`config.mk`:
```
export PLATFORM = asap7
export DESIGN_NAME = frequency_readout
export DESIGN_NICKNAME = d
export VERILOG_FILES = /design/src/rtl/frequency_pkg.sv /design/src/rtl/freq_seq_divider.sv /design/src/rtl/frequency_readout.sv
export SDC_FILE = /design/constraint.sdc
export NUM_CORES = 1
export LEC_CHECK = 0
export BUFFER_PORTS_ARGS = -buffer_cell BUFx2_ASAP7_75t_R
export CAP_MARGIN = 40
export CORE_MARGIN = 2
export CORE_UTILIZATION = 55
export CORNER = TC
export DETAILED_ROUTE_END_ITERATION = 12
export PLACE_DENSITY = 0.74
export SYNTH_ARGS = -nofsm -noshare
export SYNTH_HDL_FRONTEND = slang
export SYNTH_SLANG_ARGS = --single-unit
```
`constraint.sdc`:
```
# times in ps, capacitances in fF
create_clock -name CLK -period 430 [get_ports CLK]
set_clock_uncertainty 20 [all_clocks]
set_input_delay 86 -clock CLK [delete_from_list [all_inputs] [get_ports CLK]]
set_output_delay 86 -clock CLK [all_outputs]
set_load 1 [all_outputs]
```
`src/rtl/frequency_pkg.sv`:
```
// Shared constant derivation for the pixel frequency encoder/decoder pair,
// so both sides agree on half-period range, code step and counter width.
package frequency_pkg;

   typedef enum logic [1:0] {
      ST_ARM,
      ST_MEASURE,
      ST_DIVIDE
   } state_t;

   function automatic int calc_max_half(input int clock_freq, input int low_freq);
      return clock_freq / (2 * low_freq);
   endfunction

   function automatic int calc_min_half(input int clock_freq, input int high_freq);
      int h;
      h = clock_freq / (2 * high_freq);
      return (h < 1) ? 1 : h;
   endfunction

   function automatic int calc_step(input int max_half, input int min_half, input int output_bits);
      int s;
      s = (max_half - min_half) / ((1 << output_bits) - 1);
      return (s < 1) ? 1 : s;
   endfunction

   function automatic int calc_cnt_w(input int max_half);
      return $clog2(2 * max_half + 1);
   endfunction

endpackage

```
`src/rtl/freq_seq_divider.sv`:
```
// Restoring shift-subtract divider, one quotient bit per cycle, WIDTH cycles.
// The first bit is resolved in the cycle that accepts start.
module freq_seq_divider #(
   parameter int WIDTH = 16
) (
   input  logic             clk,
   input  logic             rst,
   input  logic             start,
   input  logic             abort,
   input  logic [WIDTH-1:0] dividend,
   input  logic [WIDTH-1:0] divisor,
   output logic [WIDTH-1:0] quotient,
   output logic             done
);

   localparam int LW = $clog2(WIDTH + 1);

   logic [WIDTH-1:0] rem;
   logic [WIDTH-1:0] quo;
   logic [LW-1:0]    left;
   logic             running;

   logic [WIDTH-1:0] src_rem;
   logic [WIDTH-1:0] src_quo;
   logic [WIDTH:0]   shifted;
   logic [WIDTH-1:0] nxt_rem;
   logic [WIDTH-1:0] nxt_quo;

   // NOTE: every always_comb output is given a default first so no latch is inferred.
   always_comb begin
      src_rem = start ? '0 : rem;
      src_quo = start ? dividend : quo;
      shifted = {src_rem, src_quo[WIDTH-1]};
      nxt_rem = shifted[WIDTH-1:0];
      nxt_quo = {src_quo[WIDTH-2:0], 1'b0};
      if (shifted >= {1'b0, divisor}) begin
         nxt_rem = WIDTH'(shifted - {1'b0, divisor});
         nxt_quo = {src_quo[WIDTH-2:0], 1'b1};
      end
   end

   // NOTE: state registers use non-blocking assignments so every flop samples pre-edge values.
   always_ff @(posedge clk or posedge rst) begin
      if (rst) begin
         rem     <= '0;
         quo     <= '0;
         left    <= '0;
         running <= 1'b0;
         done    <= 1'b0;
      end else begin
         done <= 1'b0;
         if (abort) begin
            running <= 1'b0;
         end else if (start) begin
            rem     <= nxt_rem;
            quo     <= nxt_quo;
            left    <= LW'(WIDTH - 1);
            running <= 1'b1;
         end else if (running) begin
            rem  <= nxt_rem;
            quo  <= nxt_quo;
            left <= left - 1'b1;
            if (left == LW'(1)) begin
               running <= 1'b0;
               done    <= 1'b1;
            end
         end
      end
   end

   assign quotient = quo;

endmodule

```
`src/rtl/frequency_readout.sv`:
```
// Recovers the light code from the pixel square wave: measures the half period
// between synchronized edges and maps it onto a code by a sequential divide.
module frequency_readout
   import frequency_pkg::*;
#(
   parameter int CLOCK_FREQ  = 50_000_000,
   parameter int LOW_FREQ    = 1_000,
   parameter int HIGH_FREQ   = 20_000_000,
   parameter int OUTPUT_BITS = 8
) (
   input  logic                   CLK,
   input  logic                   RST,
   input  logic                   ENABLE,
   input  logic                   FREQ_IN,
   output logic [OUTPUT_BITS-1:0] LIGHT_OUT,
   output logic                   VALID,
   output logic                   TIMEOUT,
   output logic                   BUSY,
   output logic                   OVERRUN
);

   localparam int MAX_HALF = calc_max_half(CLOCK_FREQ, LOW_FREQ);
   localparam int MIN_HALF = calc_min_half(CLOCK_FREQ, HIGH_FREQ);
   localparam int STEP     = calc_step(MAX_HALF, MIN_HALF, OUTPUT_BITS);
   localparam int CNT_W    = calc_cnt_w(MAX_HALF);

   localparam logic [CNT_W-1:0] MAX_HALF_C = CNT_W'(MAX_HALF);
   localparam logic [CNT_W-1:0] CNT_MAX    = CNT_W'(2 * MAX_HALF);
   localparam logic [CNT_W-1:0] HALF_STEP  = CNT_W'(STEP / 2);
   localparam logic [CNT_W-1:0] STEP_C     = CNT_W'(STEP);
   localparam logic [CNT_W-1:0] CODE_MAX   = CNT_W'((1 << OUTPUT_BITS) - 1);

   state_t           state;
   logic             sync_a, sync_b, sync_prev, edge_pulse;
   logic [CNT_W-1:0] cnt;
   logic [CNT_W-1:0] dividend;
   logic [CNT_W-1:0] quotient;
   logic             div_start, div_done;
   logic [OUTPUT_BITS-1:0] light_code;

   always_ff @(posedge CLK or posedge RST) begin
      if (RST) begin
         sync_a     <= 1'b0;
         sync_b     <= 1'b0;
         sync_prev  <= 1'b0;
         edge_pulse <= 1'b0;
      end else begin
         sync_a     <= FREQ_IN;
         sync_b     <= sync_a;
         sync_prev  <= sync_b;
         edge_pulse <= sync_b ^ sync_prev;
      end
   end

   // Restarting at 1 makes the count seen during the next edge cycle equal the half period.
   always_ff @(posedge CLK or posedge RST) begin
      if (RST)                  cnt <= '0;
      else if (edge_pulse)      cnt <= CNT_W'(1);
      else if (cnt != CNT_MAX)  cnt <= cnt + 1'b1;
   end

   always_comb begin
      dividend = '0;
      if (cnt < MAX_HALF_C) dividend = MAX_HALF_C - cnt + HALF_STEP;
   end

   assign div_start = ENABLE && (state == ST_MEASURE) && edge_pulse;

   freq_seq_divider #(.WIDTH(CNT_W)) u_divider (
      .clk      (CLK),
      .rst      (RST),
      .start    (div_start),
      .abort    (!ENABLE),
      .dividend (dividend),
      .divisor  (STEP_C),
      .quotient (quotient),
      .done     (div_done)
   );

   assign light_code = (quotient > CODE_MAX) ? OUTPUT_BITS'(CODE_MAX) : OUTPUT_BITS'(quotient);

   always_ff @(posedge CLK or posedge RST) begin
      if (RST) begin
         state     <= ST_ARM;
         LIGHT_OUT <= '0;
         VALID     <= 1'b0;
         TIMEOUT   <= 1'b0;
         BUSY      <= 1'b0;
         OVERRUN   <= 1'b0;
      end else begin
         VALID   <= 1'b0;
         TIMEOUT <= 1'b0;
         OVERRUN <= 1'b0;
         if (!ENABLE) begin
            state <= ST_ARM;
            BUSY  <= 1'b0;
         end else begin
            case (state)
               ST_ARM: begin
                  if (edge_pulse) state <= ST_MEASURE;
               end
               ST_MEASURE: begin
                  if (edge_pulse) begin
                     state <= ST_DIVIDE;
                     BUSY  <= 1'b1;
                  end else if (cnt == CNT_MAX) begin
                     VALID     <= 1'b1;
                     TIMEOUT   <= 1'b1;
                     LIGHT_OUT <= '0;
                     state     <= ST_ARM;
                  end
               end
               ST_DIVIDE: begin
                  // An interval closing while the divider is busy has nowhere to go.
                  if (edge_pulse) OVERRUN <= 1'b1;
                  if (div_done) begin
                     VALID     <= 1'b1;
                     LIGHT_OUT <= light_code;
                     BUSY      <= 1'b0;
                     state     <= ST_MEASURE;
                  end
               end
               default: state <= ST_ARM;
            endcase
         end
      end
   end

endmodule

```
# Yosys cells after proc, flatten, opt, wreduce, memory -nomap -nowiden

Index checks and enable logic that the tools add are counted.

Output and inout port bits: 12
Bits of input ports: 4
Logic and storage cells: 94
Bits in registers: 73

$add $sub $neg: 5
Eq/ne operators: 13
Mux-type cells: 46
Magnitude comparators: 3
Bitwise logic cells: 1
Reductions and logical operators: 10

Operators with widths:

| operator                                                                       | count |
|---|---|
| 16-bit two-way mux                                                             | 10 |
| 8-bit two-way mux                                                              | 4 |
| 1-bit two-way mux                                                              | 21 |
| 17-bit by 7-bit >= comparator with 1-bit output, second input constant         | 1 |
| 16-bit by 1-bit adder with 16-bit output, second input constant                | 1 |
| 16-bit by 6-bit adder with 16-bit output, second input constant                | 1 |
| 16-bit == test, second input constant                                          | 1 |
| 16-bit by 8-bit > comparator with 1-bit output, second input constant          | 1 |
| 16-bit by 15-bit less-than comparator with 1-bit output, second input constant | 1 |
| 16-bit inequality test, second input constant                                  | 1 |
| 8-bit case mux with 2 select lines                                             | 1 |
| 15-bit by 16-bit subtractor with 16-bit output, first input constant           | 1 |
| 16-bit by 7-bit subtractor with 16-bit output, second input constant           | 1 |
| 2-bit two-way mux                                                              | 5 |
| 5-bit two-way mux                                                              | 2 |
| 3-bit inequality test, second input constant                                   | 2 |
| 2-bit case mux with 3 select lines                                             | 1 |
| 3-bit AND reduction                                                            | 2 |
| 2-bit nonzero test                                                             | 3 |
| 5-bit by 1-bit == test with 1-bit output, second input constant                | 1 |
| 5-bit AND reduction                                                            | 1 |
| 5-bit by 1-bit subtractor with 5-bit output, second input constant             | 1 |
| 2-bit by 1-bit inequality test with 1-bit output, second input constant        | 2 |
| 4-bit by 3-bit inequality test with 1-bit output, second input constant        | 1 |
| 10 further kinds                                                               | 12 |

# Logic depth before layout (Yosys ltp)

Gate-level depths: netlist (run 1).

Word-level depth: 8
Mapped depth: 8
Mapped depth without buffers: 6

# Cells and area by module

From an unflattened synthesis (run 1), not the netlist that was laid out.

Cell total of the unflattened synthesis: 620
Area, all modules: 81.750 sq um

Modules (own cells, without submodules):

| module            | times used | sequential area each (sq um) | area an instance (sq um) | cells an instance |
|---|---|---|---|---|
| freq_seq_divider  | 1          | 14.784                       | 52.065                   | 400 |
| frequency_readout | 1          | 12.889                       | 29.685                   | 220 |

# Worst setup path after synthesis (run 1)

OpenSTA, ideal clock, no wires.

Kind: reg-to-reg
Start point: register cnt[3]
End point: register cnt[15]
Setup slack: 52.4 ps
Required time: 391.4 ps
Setup time: 18.6 ps
Arrival time: 339.0 ps
Buffers on the path: 1
Clock period less this slack: 377.6 ps
Cell stages (with the launch flop): 8
Path through: DFFASRHQNx1 -> BUFx3 -> OR5x1 -> OR5x1 -> OR5x1 -> OR2x2 -> XOR2x2 -> AND2x4

Longest elaborated chain between the ends: 3
Elaborated cells on any way between the ends: 5
Those cells by class: add/sub (1); eq/ne (1); mux (2); reduce/logical (1)

RTL lines:

| element                                  | line                    | RTL |
|---|---|---|
| start: declaration                       | frequency_readout.sv:35 | `logic [CNT_W-1:0] cnt;` |
| start signal: assignment                 | frequency_readout.sv:59 | `else if (cnt != CNT_MAX) cnt <= cnt + 1'b1;` |
| 16-bit by 1-bit adder with 16-bit output | frequency_readout.sv:59 |  |
| 16-bit two-way mux                       | frequency_readout.sv:59 |  |
| 16-bit two-way mux                       | frequency_readout.sv:58 | `else if (edge_pulse) cnt <= CNT_W'(1);` |

Parallel ways exist; a longest one is shown, timed or not. The select of a mux whose other input is x is not followed.
A chain may end at the register's enable or synchronous reset.

# Final worst setup path (run 1)

Start point: register cnt[4]
End point: register cnt[15]

The elaborated chain is that of the path after synthesis.

==> summary.txt, run 1 <==
Power
  – Sequential cell fraction of total power: 51.0%
  – Clk pwr share: 18.1%
  – Leakage power: 0.0479 uW
  – Psw: 219 uW
  – Power per Cell Area: 8980 nW/um^2
  – Logic gate share of total power: 30.9%
  – Internal Power: 384 uW
  – Net Sw Frac: 36.3%
  – Worst ir drop on vdd: 3300 uV

Die
  – Die Height: 14.5 um
  – CORE AREA: 106 um^2
  – Cell Rows: 38
  – Die area: 209 um^2
  – Chip Width: 14.5 um
  – Initial Util: 56.6%
  – Ports: 16

Place
  – RePlAce Congestion: 0.558
  – Post-detail-place hpwl: 740 um
  – Placed Instances: 568
  – IO buf count: 15

Critical path
  – Setup Crit Path Kind: reg -> reg
  – CP Data Arrival Time: 420 ps
  – Worst path required time: 457 ps
  – Worst setup EP type: register
  – Startpoint type of the worst setup path: register
  – Worst-path fanout max: 5

Route
  – Drt wl/cell: 1.76 um
  – Via Count: 4021
  – DRT M2 WL: 406 um
  – DR iter-0 viols: 191
  – M3 WL: 501 um
  – Detailed Route WL: 1020 um
  – Final ANT Viol Nets: 0
  – Residual DRC count: 0
  – Drt pass-1 iters: 3
  – Vias per inst: 6.90
  – M4 wire length: 95 um

Finish
  – Final std cells w/o fill: 583
  – Most frequent cells in the layout: DFFASRHQNx1 (73), TIEHIx1 (73), AO21x1 (51), INVx1 (38), AND3x1 (33)
  – Share of cells above drive strength 1: 21.9%
  – N_diodes: 0
  – Synth-to-layout area growth: 11.5%
  – Final nets: 508

Clocking
  – CTS tree: done
  – Root Buffer: BUFx2
  – Skew-Pair Late Insertion Delay: 65 ps
  – Max H-tree Level: 3
  – Clk slew on worst S/H paths: 33 ps
  – Clock Tree Buf Depth: 2
  – Clk sinks: 73
  – Resized cells post-CTS: 0
  – CTS Buf Count: 9

GRT
  – GRT Total Usage: 6.18%
  – Global-route wire length before repair: 1740 um
  – Largest net degree at the start of global routing: 52
  – Vias in the first global route: 3710
  – Remaining Overflow, GRT: 0

STA
  – Fin. max-slew vios: 0
  – Fin crit period: 393 ps
  – Slew margin rel.: 58.8%
  – Hold Violations, Final: 0
  – Period utilisation layout: 91.4%
  – Post-Route Setup TNS: 0 ps
  – # setup viols final: 0
  – Peak Freq: 2540 MHz
  – Slew at the pin closest to its max-slew limit: 132 ps
  – RSZ-0062 raised after global routing: no

Logic synthesis
  – Seq cells post-synth: 73
  – Register area share after synthesis: 46.0%
  – Mean Syn Cell Area: 0.143 um^2
  – Synth cell types: 31
  – Cells after Synth: 420
  – Synth Cell Area: 60.2 um^2
  – Warnings from Yosys: 1

Status
  – Status: complete, no violations

Min path
  – Hold WC Path Type: in -> reg

Flow run
  – Maxcap violations: 0
## cells by family after synthesis
| kind of cell | after synthesis | share of synthesized area, % |
|---|---|---|
| simple gates | 142 | 21.7 |
| other cells | 1 | 0.0727 |
| compound gates | 120 | 21.3 |
| flops | 73 | 46.0 |
| xor+xnor | 18 | 4.80 |
| buf+inv | 66 | 6.18 |
## final cells by class
| cell class | instances | area [um^2] |
|---|---|---|
| Fill cell | 588 | 39.3 |
| Clock inverter | 2 | 0.160 |
| Timing Repair Buffer | 28 | 2.27 |
| Clock buffer | 12 | 1.11 |
| Sequential cell | 73 | 27.7 |
| Inverter | 39 | 1.72 |
| Tie cell | 73 | 3.19 |
| Tap cell | 76 | 2.22 |
| Multi-Input combinational cell | 280 | 28.7 |
## path summary, 6_finish.rpt
path / startpoint / to / slack [ps] / depth (start not counted)
worst max register to register: cnt[4]$_DFFE_PP0P_ / cnt[15]$_DFFE_PP0P_ / 37 / 6
worst min-delay path: FREQ_IN / sync_a$_DFF_PP0_ / 14 / 2
worst min register to register: sync_a$_DFF_PP0_ / sync_b$_DFF_PP0_ / 27 / 1
worst max-delay path: cnt[4]$_DFFE_PP0P_ / cnt[15]$_DFFE_PP0P_ / 37 / 6
min in group asynchronous: RST / u_divider.done$_DFF_PP0_ / 16 / 2
max in group asynchronous: RST / cnt[2]$_DFFE_PP0P_ / 270 / 3
## Yosys cell counts
cell type / instances / area [um^2]
TIEHIx1: 1 / 0.0437
OAI21x1: 15 / 1.75
DFFASRHQNx1: 73 / 27.7
XNOR2x2: 11 / 1.76
OA211x2: 5 / 0.583
AOI21x1: 13 / 1.52
AO22x1: 3 / 0.394
OR4x1: 5 / 0.510
AO211x2: 1 / 0.233
OR2x2: 11 / 0.962
OR3x1: 22 / 1.92
OAI22x1: 3 / 0.437
NOR3x1: 1 / 0.160
INVx1: 39 / 1.71
AND2x4: 1 / 0.146
AND2x2: 13 / 1.14
AND5x1: 5 / 0.583
XOR2x2: 7 / 1.12
BUFx2: 24 / 1.75
AOI211x1: 1 / 0.175
AND4x1: 12 / 1.22
AO21x1: 51 / 4.46
AOI22x1: 5 / 0.729
OA21x2: 18 / 1.84
BUFx3: 3 / 0.262
OA31x2: 1 / 0.219
AND3x1: 33 / 2.89
NAND2x1: 30 / 2.62
NOR2x1: 6 / 0.525
AO32x1: 4 / 0.467
OR5x1: 3 / 0.350
## through the flow
| stage | total power [uW] | hold WS (ps) | area, um^2 | worst slack, ps | util [%] |
|---|---|---|---|---|---|
| global route | 626 | 6.75 | 67.1 | 27.6 | 63.0 |
| CTS | 604 | 11.2 | 67.1 | 37.7 | 63.0 |
| finish | 603 | 13.6 | 67.1 | 36.9 | 63.0 |
| global placement | 494 | 28.8 | 65.7 | 48.4 | 61.8 |
| detailed placement | 498 | 29.2 | 65.7 | 43.9 | 61.8 |
| floorplan | 473 | 26.6 | 63.3 | 52.4 | - |
## sequential cells by signal, summed over array words and instances (netlist names)
register / flops
state: 2
OVERRUN: 1
u_divider.done: 1
BUSY: 1
TIMEOUT: 1
LIGHT_OUT: 8
u_divider.rem: 16
edge_pulse: 1
cnt: 16
u_divider.left: 5
sync_prev: 1
u_divider.running: 1
sync_b: 1
VALID: 1
u_divider.quotient: 16
sync_a: 1
## power groups by stage
stage | clock network [uW] | logic, uW | registers (uW)
2_1_floorplan | 0 | 174 | 299
3_3_place_gp | 0 | 183 | 312
3_5_place_dp | 0 | 185 | 313
4_1_cts | 111 | 186 | 307
5_1_grt | 118 | 196 | 312
6_report | 109 | 186 | 308
## repair_timing
item | CTS | global route
hold buffers | 1 | 0
setup buffers | 0 | 0
hold endpoints to repair | 1 | 0
## worst max-delay path: stages (launching register included)
cell,delay (ps)
DFFASRHQNx1,81
OR5x1,67
OR5x1,65
OR5x1,60
OR2x2,30
XOR2x2,34
AND2x4,18
## per-layer routing
layer,up-vias,global-route usage (%),share of wire [%]
M1,1550,-,-
M7,-,0.0545,0
M5,0,1.80,2.1
M2,2245,14.7,40
M3,202,11.9,49
M6,0,0,0
M4,24,1.91,9.3
Power figures use the tool's default switching activity.
==> run 2, diff against run 1 <==
Settings changed: CORE_UTILIZATION 55 to 42, PLACE_DENSITY 0.74 to default.
==> run 2 against run 1 <==
Against the previous run:
- hold slack improved by 4.4 ps
- fmax grew 1.3%
- routed wire length is 4.0% higher
- cell area increased by 0.74%
- count of clock-buffer cells in the layout rose by 1
- core utilization shrank 14 points
- combinational power hardly changed
- clock power increased by 18%
- die area increased by 22%
- total power rose by 3.4%
- worst setup slack improved by 5.2 ps
==> summary.txt, run 2 (synthesis gave the netlist of run 1 again) <==
Clocking
  – Root Buffer: BUFx4
  – Postcts setup bufs: 0 (unchanged)
  – CTS tree: done
  – Skew-Pair Late Insertion Delay: 63 ps (-2 ps)
  – Clk slew on worst S/H paths: 22 ps (-11 ps)
  – Max H-tree Level: 3 (unchanged)
  – Clk sinks: 73 (unchanged)
  – CTS Buf Count: 9 (unchanged)
  – Clock Tree Buf Depth: 2 (unchanged)

Power
  – Worst ir drop on vdd: 2440 uV (-26%)
  – Sequential cell fraction of total power: 49.4% (-1.6 points)
  – Power per Cell Area: 9220 nW/um^2 (+2.7%)
  – Internal Power: 403 uW (+5.1%)
  – Leakage power: 0.0483 uW (+0.67%)
  – Net Sw Frac: 35.3% (-1.0 points)
  – Logic gate share of total power: 29.9% (-1.0 points)
  – Tot Pwr: 623 uW (+3.4%)
  – Clk pwr share: 20.7% (+2.6 points)
  – Psw: 220 uW (+0.53%)

GRT
  – GRT Total Usage: 5.12% (-1.1 points)
  – M3 track demand over resource: 9.67% (-2.2 points)
  – Layer with the highest usage: M2
  – Remaining Overflow, GRT: 0 (unchanged)
  – Vias in the first global route: 3569 (-3.8%)
  – Global-route wire length before repair: 1750 um (+0.63%)
  – Grt M4 use: 1.33% (-0.58 points)
  – Largest net degree at the start of global routing: 74 (+42%)
  – M2 Usage GRT: 12.3% (-2.4 points)

Min path
  – HP Start: FREQ_IN
  – Worst min-delay path endpoint: sync_a$_DFF_PP0_
  – Hold WC Path Type: in -> reg
  – Worst hold path cell count: 2 (unchanged)

Critical path
  – Worst-path fanout max: 5 (unchanged)
  – CP Data Arrival Time: 417 ps (-3 ps)
  – Reg-to-reg startpoint: cnt[4]$_DFFE_PP0P_
  – Startpoint type of the worst setup path: register
  – Most used cell along the critical path: OR5x1
  – Worst path required time: 459 ps (+2 ps)
  – Worst reg2reg path depth: 6 (unchanged)
  – Setup Crit Path Kind: reg -> reg
  – Worst R2R End: cnt[15]$_DFFE_PP0P_
  – Buf/Inv on CP: 0 (unchanged)
  – Crit-path slowest cell: DFFASRHQNx1
  – Slowest stage delay, CP: 78 ps (-3 ps)
  – Worst setup EP type: register
  – R2r setup slk: 42 ps (+5 ps)
  – Crit path max-delay family: simple AND/OR/NAND/NOR gates
  – Worst path cell trace: OR5x1 > OR5x1 > OR5x1 > OR2x2 > XOR2x2 > AND2x4

STA
  – Hold Violations, Final: 0 (unchanged)
  – Post-Route Setup TNS: 0 ps (unchanged)
  – Fin crit period: 388 ps (-5.20 ps)
  – Slew at the pin closest to its max-slew limit: 145 ps (+13.0 ps)
  – # setup viols final: 0 (unchanged)
  – Fin. max-slew vios: 0 (unchanged)
  – Slew margin rel.: 54.7% (-4.1 points)
  – RSZ-0062 raised after global routing: no
  – Peak Freq: 2580 MHz (+1.3%)
  – Period utilisation layout: 90.2% (-1.2 points)

Place
  – RePlAce Congestion: 0.530 (-5.2%)
  – IO buf count: 15 (unchanged)
  – DP Area: 65.9 um^2 (+0.27%)
  – Post-detail-place hpwl: 752 um (+1.7%)

Status
  – Status: complete, no violations

Die
  – Chip Width: 16.0 um (+10%)
  – Die Height: 16.0 um (+10%)
  – Die area: 255 um^2 (+22%)
  – Ports: 16 (unchanged)
  – CORE AREA: 138 um^2 (+30%)
  – Initial Util: 43.6% (-13 points)
  – Cell Rows: 43 (+13%)

Finish
  – Share of cells above drive strength 1: 21.7% (-0.15 points)
  – Util after Layout: 49.0% (-14 points)
  – Final Instance Area: 67.6 um^2 (+0.74%)
  – N_diodes: 0 (unchanged)
  – Most frequent cells in the layout: DFFASRHQNx1 (73), TIEHIx1 (73), AO21x1 (51), INVx1 (38), AND3x1 (33)
  – Synth-to-layout area growth: 12.3%
  – Final nets: 506 (-0.39%)

Flow run
  – Maxcap violations: 0 (unchanged)

Route
  – Detailed Route WL: 1070 um (+4.0%)
  – Drt wl/cell: 1.80 um (+2.4%)
  – Via Count: 3972 (-1.2%)
  – Drt pass-1 iters: 4 (+1)
  – Vias per inst: 6.71 (-2.7%)
  – Final ANT Viol Nets: 0 (unchanged)
  – Residual DRC count: 0 (unchanged)
  – DR iter-0 viols: 96 (-50%)
## run 2: changes by cell type in the layout (fill, tap and decap cells not counted), sizes merged
cell	delta
BUF	-1
## run 2: how the worst max path moves through the flow
| stage | from | slack [ps] | end | cells after the start |
|---|---|---|---|---|
| 2_1_floorplan | cnt[3]$_DFFE_PP0P_ | 52 | cnt[15]$_DFFE_PP0P_ | 7 |
| 3_3_place_gp | cnt[4]$_DFFE_PP0P_ | 49 | cnt[15]$_DFFE_PP0P_ | 6 |
| 3_5_place_dp | cnt[4]$_DFFE_PP0P_ | 45 | cnt[15]$_DFFE_PP0P_ | 6 |
| 4_1_cts | cnt[4]$_DFFE_PP0P_ | 43 | cnt[15]$_DFFE_PP0P_ | 6 |
| 5_1_grt | cnt[4]$_DFFE_PP0P_ | 33 | cnt[15]$_DFFE_PP0P_ | 6 |
| 6_report | cnt[4]$_DFFE_PP0P_ | 42 | cnt[15]$_DFFE_PP0P_ | 6 |
## run 2: repair_timing
| item | in CTS | in global routing |
|---|---|---|
| hold buffers | 1 | 0 |
| hold endpoints to repair | 1 | 0 |
| resized for setup | 0 | 0 |
## run 2: layout make-up
| type | instances | area, um^2 |
|---|---|---|
| Clock buffer | 13 | 1.44 |
| Clock inverter | 2 | 0.146 |
| Fill cell | 747 | 70.4 |
| Inverter | 39 | 1.72 |
| Multi-Input combinational cell | 280 | 28.7 |
| Sequential cell | 73 | 27.7 |
| Tap cell | 86 | 2.51 |
| Tie cell | 73 | 3.19 |
| Timing Repair Buffer | 26 | 2.16 |
## run 2: worst reg2reg max path: stages (launching register included)
cell and delay [ps]:
DFFASRHQNx1 78, OR5x1 68, OR5x1 66, OR5x1 60, OR2x2 30, XOR2x2 35
AND2x4 18
## run 2: per-stage QoR
| step | std cells | setup WS (ps) | hold slack [ps] |
|---|---|---|---|
| after floorplan | 492 | 52.4 | 26.6 |
| final | 592 | 42.1 | 18.1 |
| after global routing | 592 | 33.0 | 13.1 |
| after CTS | 592 | 42.7 | 15.3 |
| after detailed placement | 576 | 45.3 | 29.2 |
| after global placement | 576 | 49.0 | 27.4 |
## run 2: power groups by stage
stage	Combinational, uW	Clock [uW]	Sequential [uW]
2_1_floorplan	174	0	299
3_3_place_gp	184	0	313
3_5_place_dp	186	0	313
4_1_cts	186	132	308
5_1_grt	196	139	313
6_report	186	129	308
## run 2: metal layers
layer  up-vias  wire length [um]
M1        1547                 -
M2        2242               466
M3         164               511
M4          19                63
M5           0                23
M6           0                 0
M7           -                 0
==> run 3, diff against run 2 <==
Settings changed: CELL_PAD_IN_SITES_DETAIL_PLACEMENT from default to 0, CELL_PAD_IN_SITES_GLOBAL_PLACEMENT from default to 1, PLACE_DENSITY_LB_ADDON from default to 0.1.
==> run 3 against run 2 <==
Against the previous run:
- combinational power about the same
- highest routed layer unchanged
- global-route usage increased by 0.17 points
- critical path type unchanged
- hold slack worse by 0.74 ps
- worst setup slack worse by 4.5 ps
- non-clock buffer count up 4
- via count rose by 2.5%
- die area unchanged
- clock power is 11% higher
- fmax fell by 1.1%
- routed wire length rose by 3.9%
- cell area rose by 0.78%
==> summary.txt, run 3 (synthesis gave the netlist of run 1 again) <==
Clocking
  – Postcts setup bufs: 0 (unchanged)
  – Root Buffer: BUFx4
  – Max H-tree Level: 3 (unchanged)
  – CTS tree: done
  – Resized cells post-CTS: 0 (unchanged)
  – Clk sinks: 73 (unchanged)
  – Clk slew on worst S/H paths: 23 ps (about the same)
  – Clock Tree Buf Depth: 2 (unchanged)
  – Skew-Pair Late Insertion Delay: 64 ps (about the same)
  – CTS Buf Count: 9 (unchanged)

STA
  – Fin Hold WS: 17.3 ps (-0.735 ps)
  – RSZ-0062 raised after global routing: no
  – Period utilisation layout: 91.3% (+1.0 points)
  – Fin. max-slew vios: 0 (unchanged)
  – Slew margin rel.: 54.9% (+0.19 points)
  – Slew at the pin closest to its max-slew limit: 144 ps (-0.599 ps)
  – # setup viols final: 0 (unchanged)
  – Fin crit period: 392 ps (+4.47 ps)
  – Post-Route Setup TNS: 0 ps (unchanged)
  – Peak Freq: 2550 MHz (-1.1%)
  – Hold Violations, Final: 0 (unchanged)

Critical path
  – Worst setup EP type: register
  – CP Data Arrival Time: 420 ps (+2 ps)
  – Worst-path fanout max: 5 (unchanged)
  – Crit path to: cnt[15]$_DFFE_PP0P_
  – Worst reg2reg path depth: 6 (unchanged)
  – Startpoint type of the worst setup path: register
  – R2r setup slk: 38 ps (-4 ps)
  – Setup Crit Path Kind: reg -> reg
  – Reg-to-reg startpoint: cnt[4]$_DFFE_PP0P_
  – Worst path required time: 457 ps (-2 ps)
  – Crit path from: cnt[4]$_DFFE_PP0P_
  – Worst R2R End: cnt[15]$_DFFE_PP0P_

Status
  – Status: complete, no violations

Route
  – Residual DRC count: 0 (unchanged)
  – DR iter-0 viols: 98 (+2.1%)
  – Final ANT Viol Nets: 0 (unchanged)
  – Via Count: 4071 (+2.5%)
  – Detailed Route WL: 1110 um (+3.9%)
  – Drt pass-1 iters: 3 (-1)
  – Vias per inst: 6.82 (+1.6%)
  – Drt wl/cell: 1.85 um (+3.1%)

Place
  – RePlAce Congestion: 0.538 (+1.5%)
  – Post-detail-place hpwl: 765 um (+1.7%)
  – DP Area: 66.2 um^2 (+0.44%)
  – IO buf count: 15 (unchanged)

Min path
  – Hold WC Path Type: in -> reg
  – HP Start: FREQ_IN

Die
  – CORE AREA: 138 um^2 (unchanged)
  – Die area: 255 um^2 (unchanged)
  – Cell Rows: 43 (unchanged)
  – Chip Width: 16.0 um (unchanged)
  – Die Height: 16.0 um (unchanged)
  – Initial Util: 43.6% (unchanged)
  – Ports: 16 (unchanged)

Finish
  – Util after Layout: 49.4% (+0.38 points)
  – Final nets: 510 (+0.79%)
  – Share of cells above drive strength 1: 22.5% (+0.77 points)
  – Final Instance Area: 68.1 um^2 (+0.78%)
  – Synth-to-layout area growth: 13.2%
  – Most frequent cells in the layout: DFFASRHQNx1 (73), TIEHIx1 (73), AO21x1 (51), INVx1 (38), AND3x1 (33)
  – N_diodes: 0 (unchanged)

GRT
  – GRT Total Usage: 5.29% (+0.17 points)
  – Largest net degree at the start of global routing: 52 (-30%)
  – Remaining Overflow, GRT: 0 (unchanged)
  – Global-route wire length before repair: 1800 um (+2.8%)
  – Vias in the first global route: 3598 (+0.81%)

Power
  – Tot Pwr: 637 uW (+2.2%)
  – Worst ir drop on vdd: 2460 uV (+0.98%)
  – Power per Cell Area: 9350 nW/um^2 (+1.4%)
  – Leakage power: 0.0492 uW (+2.0%)

Flow run
  – Maxcap violations: 0 (unchanged)
[run 3: cell types whose count changed in the layout (fill, tap and decap cells not counted), sizes merged]
cell and change:
INV +1, BUF +4
[run 3: worst min path at each step]
stage          cells past startpoint               end  slack [ps]
3_3_place_gp                       1  sync_b$_DFF_PP0_          29
2_1_floorplan                      1  sync_b$_DFF_PP0_          27
4_1_cts                            2  sync_a$_DFF_PP0_          14
3_5_place_dp                       1  sync_b$_DFF_PP0_          30
6_report                           2  sync_a$_DFF_PP0_          17
5_1_grt                            2  sync_a$_DFF_PP0_          11
[run 3: report_power, final]
| part | internal, uW | switching (uW) |
|---|---|---|
| Clock | 70.0 | 72.7 |
| Sequential | 246 | 60.9 |
| Combinational | 95.7 | 91.2 |
[run 3: layer usage]
| layer | wire length (um) | up-vias | global-route usage (%) |
|---|---|---|---|
| M1 | - | 1556 | - |
| M2 | 490 | 2336 | 13.1 |
| M3 | 523 | 156 | 9.67 |
| M4 | 70 | 23 | 1.51 |
| M5 | 21 | 0 | 1.62 |
| M6 | 0 | 0 | 0 |
| M7 | 0 | - | 0 |
[run 3: per-stage QoR]
| step | cells | worst slack, ps |
|---|---|---|
| 5_1_grt | 597 | 29.7 |
| 6_report | 597 | 37.6 |
| 2_1_floorplan | 492 | 52.4 |
| 4_1_cts | 597 | 38.6 |
| 3_5_place_dp | 580 | 44.3 |
| 3_3_place_gp | 580 | 47.3 |
[run 3: layout make-up]
type	instances	area [um^2]
fill	773	69.8
multi-input combinational	280	28.7
timing repair buffer	30	2.45
tap	86	2.51
clock buffer	13	1.57
tie	73	3.19
inverter	39	1.72
sequential	73	27.7
clock inverter	3	0.248
[run 3: worst max-delay path: stages, from the launching register on]
cell,delay (ps)
DFFASRHQNx1,78
OR5x1,67
OR5x1,66
OR5x1,61
OR2x2,31
XOR2x2,34
AND2x4,18
[run 3: repair_timing]
| item | CTS | global route |
|---|---|---|
| setup endpoints to repair | 0 | 0 |
| hold buffers | 1 | 0 |
| hold endpoints to repair | 1 | 0 |
